`src/rtl/serial_adder_pkg.sv`:
```
// Shared definitions for the bit-serial adder: FSM state encoding and default operand width.
package serial_adder_pkg;

  localparam int DEFAULT_WIDTH = 4;

  typedef enum logic {
    IDLE = 1'b0,
    RUN  = 1'b1
  } state_t;

endpackage

```
`src/rtl/sum1bcc.sv`:
```
// One-bit full-adder cell: the only arithmetic element of the serial adder.
module sum1bcc (
  input  logic Ci,
  input  logic A,
  input  logic B,
  output logic S,
  output logic Cout
);

  assign S    = A ^ B ^ Ci;
  assign Cout = (A & B) | (A & Ci) | (B & Ci);

endmodule

```
`src/rtl/serial_adder.sv`:
```
// Bit-serial unsigned adder: one full-adder cell processes the operands LSB-first,
// one bit per clock, and publishes {Cout, S} with a one-cycle done pulse.
module serial_adder
  import serial_adder_pkg::*;
#(
  parameter int WIDTH = DEFAULT_WIDTH
) (
  input  logic             clk,
  input  logic             rst,
  input  logic             start,
  input  logic [WIDTH-1:0] A,
  input  logic [WIDTH-1:0] B,
  input  logic             Ci,
  output logic             busy,
  output logic             done,
  output logic [WIDTH-1:0] S,
  output logic             Cout
);

  localparam int CW = $clog2(WIDTH + 1);
  localparam logic [CW-1:0] LAST_BIT = CW'(WIDTH - 1);

  state_t           state_reg;
  logic [WIDTH-1:0] a_reg;
  logic [WIDTH-1:0] b_reg;
  logic [WIDTH-1:0] res_reg;
  logic             carry_reg;
  logic [CW-1:0]    cnt_reg;
  logic             busy_reg;
  logic             done_reg;
  logic [WIDTH-1:0] s_reg;
  logic             cout_reg;

  logic             fa_s;
  logic             fa_cout;
  logic [WIDTH-1:0] res_next;

  sum1bcc u_fa (
    .Ci   (carry_reg),
    .A    (a_reg[0]),
    .B    (b_reg[0]),
    .S    (fa_s),
    .Cout (fa_cout)
  );

  // Sum bits enter from the MSB side so the first (LSB) bit ends up at bit 0.
  assign res_next = {fa_s, res_reg[WIDTH-1:1]};

  always_ff @(posedge clk) begin
    if (rst) begin
      state_reg <= IDLE;
      a_reg     <= '0;
      b_reg     <= '0;
      res_reg   <= '0;
      carry_reg <= 1'b0;
      cnt_reg   <= '0;
      busy_reg  <= 1'b0;
      done_reg  <= 1'b0;
      s_reg     <= '0;
      cout_reg  <= 1'b0;
    end else begin
      done_reg <= 1'b0;
      case (state_reg)
        IDLE: begin
          if (start) begin
            a_reg     <= A;
            b_reg     <= B;
            carry_reg <= Ci;
            cnt_reg   <= '0;
            busy_reg  <= 1'b1;
            state_reg <= RUN;
          end
        end
        RUN: begin
          a_reg     <= a_reg >> 1;
          b_reg     <= b_reg >> 1;
          carry_reg <= fa_cout;
          res_reg   <= res_next;
          cnt_reg   <= cnt_reg + CW'(1);
          if (cnt_reg == LAST_BIT) begin
            s_reg     <= res_next;
            cout_reg  <= fa_cout;
            done_reg  <= 1'b1;
            busy_reg  <= 1'b0;
            state_reg <= IDLE;
          end
        end
        default: state_reg <= IDLE;
      endcase
    end
  end

  assign busy = busy_reg;
  assign done = done_reg;
  assign S    = s_reg;
  assign Cout = cout_reg;

endmodule

```
`config.mk`:
```
export PLATFORM = ihp-sg13g2
export DESIGN_NAME = serial_adder
export DESIGN_NICKNAME = d
export VERILOG_FILES = /design/src/rtl/serial_adder_pkg.sv /design/src/rtl/sum1bcc.sv /design/src/rtl/serial_adder.sv
export SDC_FILE = /design/constraint.sdc
export NUM_CORES = 1
export LEC_CHECK = 0
export BUFFER_PORTS_ARGS = -buffer_cell sg13g2_buf_2
export CORE_MARGIN = 22
export CORE_UTILIZATION = 35
export DETAILED_ROUTE_END_ITERATION = 8
export PLACE_DENSITY = 0.61
export SKIP_LAST_GASP = 1
export SLEW_MARGIN = 30
export SYNTH_ARGS = -nofsm -noshare
export SYNTH_HDL_FRONTEND = slang
export SYNTH_SLANG_ARGS = --single-unit
```
`constraint.sdc`:
```
create_clock -name clk -period 0.8 [get_ports clk]
set_clock_uncertainty 0.05 [all_clocks]
set_input_delay 0.04 -clock clk [delete_from_list [all_inputs] [get_ports clk]]
set_output_delay 0.04 -clock clk [all_outputs]
set_load 0.1 [all_outputs]
```
### Yosys cells after proc, flatten, opt, wreduce, memory -nomap -nowiden

Index checks and enable logic that the tools add are counted.

* register bits: 24
* input port bits: 12
* output and inout bits: 7

* add/subtract/negate cells: 1
* equality and inequality tests: 3
* multiplexer cells: 15
* bitwise logic cells: 8
* reductions and logical operators: 3

Operators by type and width (number)
* one-hot mux 4 bit (2 select lines): 2
* 2-to-1 mux 4 bit: 2
* 2-to-1 mux 1 bit: 6
* one-hot mux 1 bit (2 select lines): 3
* one-hot mux 3 bit (2 select lines): 1
* AND reduction 2 bit: 2
* adder 3 x 1 -> 3 bit, second input constant: 1
* bitwise AND 1 bit: 3
* equality test 3 x 2 -> 1 bit, second input constant: 1
* 2-to-1 mux 3 bit: 1
* != test 2 x 1 -> 1 bit, second input constant: 1
* != test 2 bit, second input constant: 1
* OR 1 bit: 2
* OR reduction 2 bit: 1
* XOR 1 bit: 2
* NOT 1 bit: 1

### Depth between registers and ports, before layout

Gate-level depths: netlist (run 1).

* word-level depth: 4
* depth in mapped cells: 5
* depth with buffers taken out: 4

### Modules after synthesis

From an unflattened synthesis (run 1), not the netlist that was laid out.

* cell total of the unflattened synthesis: 114
* area, all modules: 2037.6 um2

Modules (own cells, without submodules)
* serial_adder: instances 1, cells an instance 109, area an instance 1985.0 um2, sequential area each 1126.7 um2
* sum1bcc: instances 1, cells an instance 5, area an instance 52.6 um2, sequential area each 0.0 um2

### Least setup slack after synthesis (run 1)

Ideal clock, no wire load.

* path kind: reg-to-reg
* from: register state_reg
* to: register cout_reg (netlist: Cout)
* data arrival time: 0.702 ns
* path slack: -0.072 ns
* cell stages (with the launch flop): 6
* path buffers: 1
* period minus slack after synthesis: 0.872 ns
* cells stage by stage: dfrbpq_1 -> buf_16 -> inv_8 -> nor4_2 -> nor2b_1 -> a21o_1

* cells in the longest elaborated chain, start to end: 1

Ends and longest elaborated chain
* start: declaration: line serial_adder.sv:23 `state_t state_reg;`
* start signal: assignment: line serial_adder.sv:51 `state_reg <= IDLE;`
* start signal: assignment: line serial_adder.sv:71 `state_reg <= RUN;`
* start signal: assignment: line serial_adder.sv:85 `state_reg <= IDLE;`
* AND reduction 2 bit (no line)
* end signal: assignment: line serial_adder.sv:82 `cout_reg <= fa_cout;`
* end: declaration: line serial_adder.sv:32 `logic cout_reg;`

Every way passes these cells.
A chain may end at the register's enable or synchronous reset.

### Final worst setup path (run 1)

Same ends and word-level chain as after synthesis.

==> results.sh, run 1 <==
export IMPL_h_tree_depth=2
export IMPL_drtIter0Drc=27
export IMPL_tap_cells=0
export IMPL_drv_fanout=0
export IMPL_synth_cell_types=23
export IMPL_routed_via_density=4.93
export IMPL_start_util=0.371
export IMPL_cts_buffer_depth=2
export IMPL_vias=829
export IMPL_drc=0
export IMPL_antenna_found_initial=0
export IMPL_final_common_cell="tiehi"
export IMPL_final_cell_mix="23 x tiehi, 20 x dfrbpq_1, 19 x buf_2, 17 x nand2_1, 15 x a21oi_1"
export IMPL_cts_root_buffer="buf_4"
export IMPL_dieArea_mm2=0.0144
export IMPL_final_antenna_net_count=0
export IMPL_endpoint_kind="flop"
export IMPL_std_cell_rows=19
export IMPL_crit_family="flip-flops"
export IMPL_syn_to_final_growth_pct=29.2
export IMPL_wl_um=3420
export IMPL_multiInputGateArea_um2=782
export IMPL_layout_drive_gt1_share=0.244
export IMPL_synth_area_per_cell_um2=18.5
export IMPL_rsz0062_at_grt="yes"
export IMPL_routedWlPerCell_um=20.4
export IMPL_grt_pass1_wl_um=5490
export IMPL_crit_buf_inv=2
export IMPL_syn_instance_count=109
export IMPL_yosysSeqAreaShare=0.558
export IMPL_min_period_ns=0.875
export IMPL_worstHoldStart="B[3]"
export IMPL_timing_final_ws_setup_ns=-0.0748
export IMPL_ir_drop_uv=7660
export IMPL_dpl_cell_area_mm2=0.00242
export IMPL_antenna_cells=0
export IMPL_path_class="flop to flop"
export IMPL_p_per_area_mw_per_mm2=891
export IMPL_postLayoutCellArea_mm2=0.00261
export IMPL_io_buffers=18
export IMPL_path_depth=5
export IMPL_critPathMaxFanout=6
export IMPL_failed_checks="setup timing"
export IMPL_ctsHoldBuffers=0
export IMPL_reg2reg_to="Cout"
export IMPL_slew_violations=0
export IMPL_nets=181
export IMPL_tightest_slew_ns=0.216
export IMPL_cp_arrival_ns=0.90
export IMPL_start_kind="flop"
export IMPL_hold_violations=0
export IMPL_die_h_um=120
export IMPL_post_route_period_util=1.09
export IMPL_place_congestion=0.457
export IMPL_max_freq_mhz=1140
export IMPL_synth_warnings=1
export IMPL_cp_slowest_stage_delay_ns=0.24
export IMPL_clock_sinks=23
export IMPL_finalSetupViolCount=13
export IMPL_cp_data_required_time_ns=0.83
export IMPL_leakage_nw=190
export IMPL_grt_use_total=0.0365
export IMPL_dp_hpwl_um=2580
export IMPL_core_area_mm2=0.00545
export IMPL_post_route_util=0.479
export IMPL_clock_latency_ns=0.19
export IMPL_first_global_vias=887
export IMPL_grt_max_degree=9
export IMPL_crit_slowest_cell="dfrbpq_2"
export IMPL_path_cells="inv_8, nor4_2, buf_2, nor2b_1, a21o_1"
export IMPL_holdCritPathClass="input port to flop"
export IMPL_grt_ovfl_total=0
export IMPL_relSlewSlack=0.914
export IMPL_r2r_slack_ns=-0.07
export IMPL_die_width_um=120
export IMPL_clkTransAtPathRegs_ns=0.05
export IMPL_regArea_mm2=0.00113
export IMPL_hold_depth=4
export IMPL_cts_tree="done"
export IMPL_reg2reg_from="state_reg"
export IMPL_ff2ff_path_depth=5
export IMPL_run_status="finished with violations"
export IMPL_n_fill_cell=330
export IMPL_firstDrtPassIters=3
export IMPL_syn_cell_area_mm2=0.00202
export IMPL_pin_count=19
export IMPL_holdPathEnd="b_reg[3]"
export IMPL_drv_cap=0
export IMPL_numCtsBuffers=5
export IMPL_ys_ff_latch=23
==> metal layers <==
metal   vias to the layer above  global-route usage  routed length, um
Metal3                        2              0.0451               1240
Metal2                      350               0.109               2160
Metal5                        -                   0                  0
Metal4                        0                   0                 12
Metal1                      477                   -                  -
==> area by class of cell <==
type | instances | share of cell area
inverter | 4 | 0.0132
tie | 23 | 0.0640
timing repair buffer | 37 | 0.159
multi-input combinational | 75 | 0.300
clock buffer | 5 | 0.0278
sequential | 23 | 0.434
clock inverter | 1 | 0.00209
==> worst max path at each step <==
stage,startpoint,end
final,state_reg,Cout
after global routing,state_reg,Cout
after CTS,state_reg,Cout
after detailed placement,cnt_reg[1],Cout
after global placement,cnt_reg[1],Cout
after floorplan,cnt_reg[1],Cout
==> cells by family (layout without fill, tap and decap cells) <==
family	count (synthesis)	count (layout)	share of synthesized area
compound gates	26	26	0.130
mux	7	7	0.0629
flops	23	23	0.558
buf+inv	10	47	0.0593
other cells	1	23	0.00359
xor+xnor	3	3	0.0216
simple gates	39	39	0.164
==> synthesized netlist by cell type (all sizes together) <==
master | count | area share
dfrbpq | 23 | 0.56
nand2 | 18 | 0.065
a21oi | 17 | 0.079
and2 | 7 | 0.031
mux2 | 7 | 0.063
a21o | 6 | 0.038
buf | 6 | 0.042
inv | 4 | 0.017
nor2 | 3 | 0.011
nor2b | 3 | 0.013
nor3 | 3 | 0.013
o21ai | 3 | 0.013
nand3 | 2 | 0.0090
xnor2 | 2 | 0.014
and3 | 1 | 0.0063
nand2b | 1 | 0.0045
nor4 | 1 | 0.011
tiehi | 1 | 0.0036
xor2 | 1 | 0.0072
==> power by group <==
part	total, mW	internal [mW]	switching, mW
Combinational	0.209	0.104	0.105
Sequential	1.62	1.60	0.0213
Clock	0.491	0.234	0.257
==> worst register-to-register path: cells and delay by family, from the launching register on <==
family	cells	stage delay (ns)
compound gates	1	0.07
buf+inv	2	0.16
flops	1	0.24
simple gates	2	0.24
==> stage by stage <==
stage	setup WS [ns]	total power, mW	hold WS, ns	setup TNS [ns]	cells
after floorplan	-0.0125	1.77	0.152	-0.0125	131
final	-0.0748	2.33	0.0245	-0.431	168
after global routing	-0.111	2.41	0.0334	-1.17	168
after detailed placement	-0.0870	1.83	0.226	-0.749	159
after global placement	-0.0707	1.83	0.223	-0.425	159
after CTS	-0.0611	2.33	0.0160	-0.296	167
==> timing repair <==
item,CTS,global route
setup buffers,2,1
pin swaps,5,5
endpoints found under the setup margin,17,18
resized for setup,5,7
hold endpoints to repair,0,0
(Power assumes the default switching activity.)
==> inputs of run 2 (changes only) <==
- ABC_AREA: unset -> 1
==> run 2 against run 1 <==
  * Highest routed layer unchanged
  * The flow now finishes without violations
  * Final area fell by 1.1%
  * Core utilization rose by 1.7 points
  * First-iteration DRC count rose by 48%
  * Clock power fell by 4.7%
  * Worst hold slack got worse by 0.0064 ns
  * Sequential share of layout area rose by 0.56 points
  * Sequential cell count did not move
  * Critical endpoint is now S[0]
  * Setup slack improved by 0.083 ns
  * Via count rose by 6.3%
  * Critical path depth did not move
  * Total power fell by 1.0%
==> results.sh, run 2 <==
export IMPL_synth_compound_area_frac=0.136
export IMPL_worstHoldStart="Ci"
export IMPL_synth_xor_area_frac=0.00784
export IMPL_holdCritPathClass="input port to flop"
export IMPL_pin_count=19
export IMPL_yosysTopAreaCell="dfrbpq_1"
export IMPL_drtIter0Drc=40
export IMPL_p_per_area_mw_per_mm2=892
export IMPL_cts_root_buffer="buf_4"
export IMPL_start_kind="flop"
export IMPL_clock_latency_ns=0.19
export IMPL_synth_ff_type="dfrbpq_1"
export IMPL_p_total_mw=2.30
export IMPL_firstDrtPassIters=4
export IMPL_hold_ws_ns=0.0181
export IMPL_relSlewSlack=0.914
export IMPL_clock_sinks=23
export IMPL_grt_busiest_layer="Metal2"
export IMPL_synth_comb_area_leader="simple AND/OR/NAND/NOR gates"
export IMPL_ys_ff_latch=23
export IMPL_synth_area_mux_share=0
export IMPL_vias=881
export IMPL_cts_buffer_depth=2
export IMPL_routedWlPerCell_um=18.8
export IMPL_synthTopCellsByCount="24 x nand2_1, 23 x dfrbpq_1, 14 x a21oi_1"
export IMPL_die_width_um=117
export IMPL_cp_arrival_ns=0.82
export IMPL_path_class="flop to flop"
export IMPL_synth_top_area_frac=0.608
export IMPL_hold_depth=3
export IMPL_r2r_slack_ns=0.008
export IMPL_dieArea_mm2=0.0136
export IMPL_synth_warnings=1
export IMPL_crit_family="simple AND/OR/NAND/NOR gates"
export IMPL_place_congestion=0.494
export IMPL_leakage_nw=175
export IMPL_routed_via_density=4.98
export IMPL_max_freq_mhz=1260
export IMPL_metal3_usage=0.0625
export IMPL_syn_cell_area_mm2=0.00185
export IMPL_hold_violations=0
export IMPL_yosysSeqAreaShare=0.608
export IMPL_die_h_um=117
export IMPL_crit_slowest_cell="dfrbpq_2"
export IMPL_dpl_cell_area_mm2=0.00229
export IMPL_wl_um=3330
export IMPL_reg2reg_from="state_reg"
export IMPL_holdPathEnd="carry_reg"
export IMPL_ff2ff_path_depth=5
export IMPL_post_route_period_util=0.990
export IMPL_cp_common_cell="nand2_1"
export IMPL_antenna_found_initial=0
export IMPL_grt_ovfl_total=0
export IMPL_tap_cells=0
export IMPL_syn_instance_count=109
export IMPL_clkTransAtPathRegs_ns=0.04
export IMPL_tightest_slew_ns=0.214
export IMPL_numCtsBuffers=5
export IMPL_cp_data_required_time_ns=0.83
export IMPL_start_util=0.356
export IMPL_postLayoutCellArea_mm2=0.00258
export IMPL_endpoint_kind="flop"
export IMPL_synth_area_per_cell_um2=17.0
export IMPL_critPathMaxFanout=7
export IMPL_synthTopCellsByArea="dfrbpq_1 61%, nand2_1 9.4%, a21oi_1 6.9%, a22oi_1 5.3%, inv_1 3.2%"
export IMPL_layout_drive_gt1_share=0.249
export IMPL_final_cell_mix="23 x tiehi, 21 x buf_2, 19 x dfrbpq_1, 19 x nand2_1, 13 x a21oi_1"
export IMPL_grt_max_degree=9
export IMPL_synth_simple_area_share=0.195
export IMPL_drv_fanout=0
export IMPL_final_common_cell="tiehi"
export IMPL_min_period_ns=0.792
export IMPL_core_area_mm2=0.00521
export IMPL_finalSetupViolCount=0
export IMPL_cts_tree="done"
export IMPL_drv_cap=0
export IMPL_drc=0
export IMPL_metal2_usage=0.0911
export IMPL_grt_pass1_wl_um=5560
export IMPL_h_tree_depth=2
export IMPL_first_global_vias=916
export IMPL_run_status="finished, final reports clean"
export IMPL_slew_violations=0
export IMPL_syn_to_final_growth_pct=39.3
export IMPL_antenna_cells=0
export IMPL_grt_use_metal4=0
export IMPL_final_antenna_net_count=0
export IMPL_nets=190
export IMPL_io_buffers=18
export IMPL_rsz0062_at_grt="yes"
export IMPL_dp_hpwl_um=2530
export IMPL_reg2reg_to="S[0]"
export IMPL_cp_slowest_stage_delay_ns=0.21
export IMPL_ir_drop_uv=13100
export IMPL_crit_buf_inv=1
export IMPL_path_cells="nand2_2, nor4_2, buf_4, nand2_1, nand2_1"
export IMPL_std_cell_rows=19
export IMPL_grt_use_total=0.0375
export IMPL_synth_cell_types=20
export IMPL_yosysMostFrequentCell="nand2_1"
==> run 2: changes by cell type after synthesis, sizes merged, moves of 2 or more <==
cell,previous run,this run
a21oi,17,14
buf,6,3
mux2,7,0
nand3,2,6
nor3,3,0
inv,4,12
a21o,6,0
a22oi,0,9
nand2,18,25
and2,7,0
nor2,3,5
==> run 2: what timing repair did <==
| item | in CTS | in global routing |
|---|---|---|
| pin swaps | 0 | 3 |
| setup buffers | 1 | 2 |
| hold endpoints to repair | 9 | 0 |
| resized for setup | 2 | 11 |
| hold buffers | 9 | 0 |
| setup endpoints to repair | 17 | 19 |
==> run 2: cell type report <==
| type | instances | area, um2 |
|---|---|---|
| Fill cell | 312 | 2630 |
| Sequential cell | 23 | 1130 |
| Multi-Input combinational cell | 70 | 655 |
| Timing Repair Buffer | 43 | 479 |
| Tie cell | 23 | 167 |
| Clock buffer | 5 | 72.6 |
| Inverter | 12 | 67.1 |
| Clock inverter | 1 | 5.44 |
==> run 2: how the worst max path moves through the flow <==
stage                         start  cells after the start  slack [ns]   endpoint
final                     state_reg                      5       0.008       S[0]
after detailed placement  state_reg                      6       -0.03       busy
after CTS                 state_reg                      6      0.0005  carry_reg
after floorplan                Cout                      2       0.004       Cout
after global routing      state_reg                      6       -0.05       S[0]
after global placement    state_reg                      4      -0.009  carry_reg
==> run 2: worst min-delay path, stage by stage <==
cell     delay (ns)
buf_2          0.06
a22oi_1        0.07
a21oi_1        0.06
==> run 2: logic make-up (layout without fill, tap and decap cells) <==
| family | count (synthesis) | count (layout) |
|---|---|---|
| AOI/OAI and AO/OA | 26 | 26 |
| buffers and inverters | 15 | 61 |
| and+or+nand+nor | 43 | 43 |
| other | 1 | 23 |
| xor gates and xnor gates | 1 | 1 |
| DFF | 23 | 23 |
==> run 2: routing by layer <==
layer,wire length [um],part of all wire,vias up
Metal1,-,-,496
Metal2,1770,0.53,372
Metal3,1480,0.45,13
Metal4,77,0.023,0
Metal5,0,0,-
==> run 2: power by group <==
group	internal (mW)	switching [mW]
Clock	0.234	0.234
Sequential	1.61	0.0222
Combinational	0.0938	0.105
==> run 2: through the flow <==
stage / std cells / TNS [ns] / worst slack (ns) / utilization
after floorplan: 131 / 0 / 0.00429 / -
after global placement: 159 / -0.00937 / -0.00937 / 0.440
after detailed placement: 159 / -0.118 / -0.0252 / 0.440
after CTS: 175 / 0 / 0.000542 / 0.486
after global routing: 177 / -0.450 / -0.0507 / 0.496
final: 177 / 0 / 0.00823 / 0.496
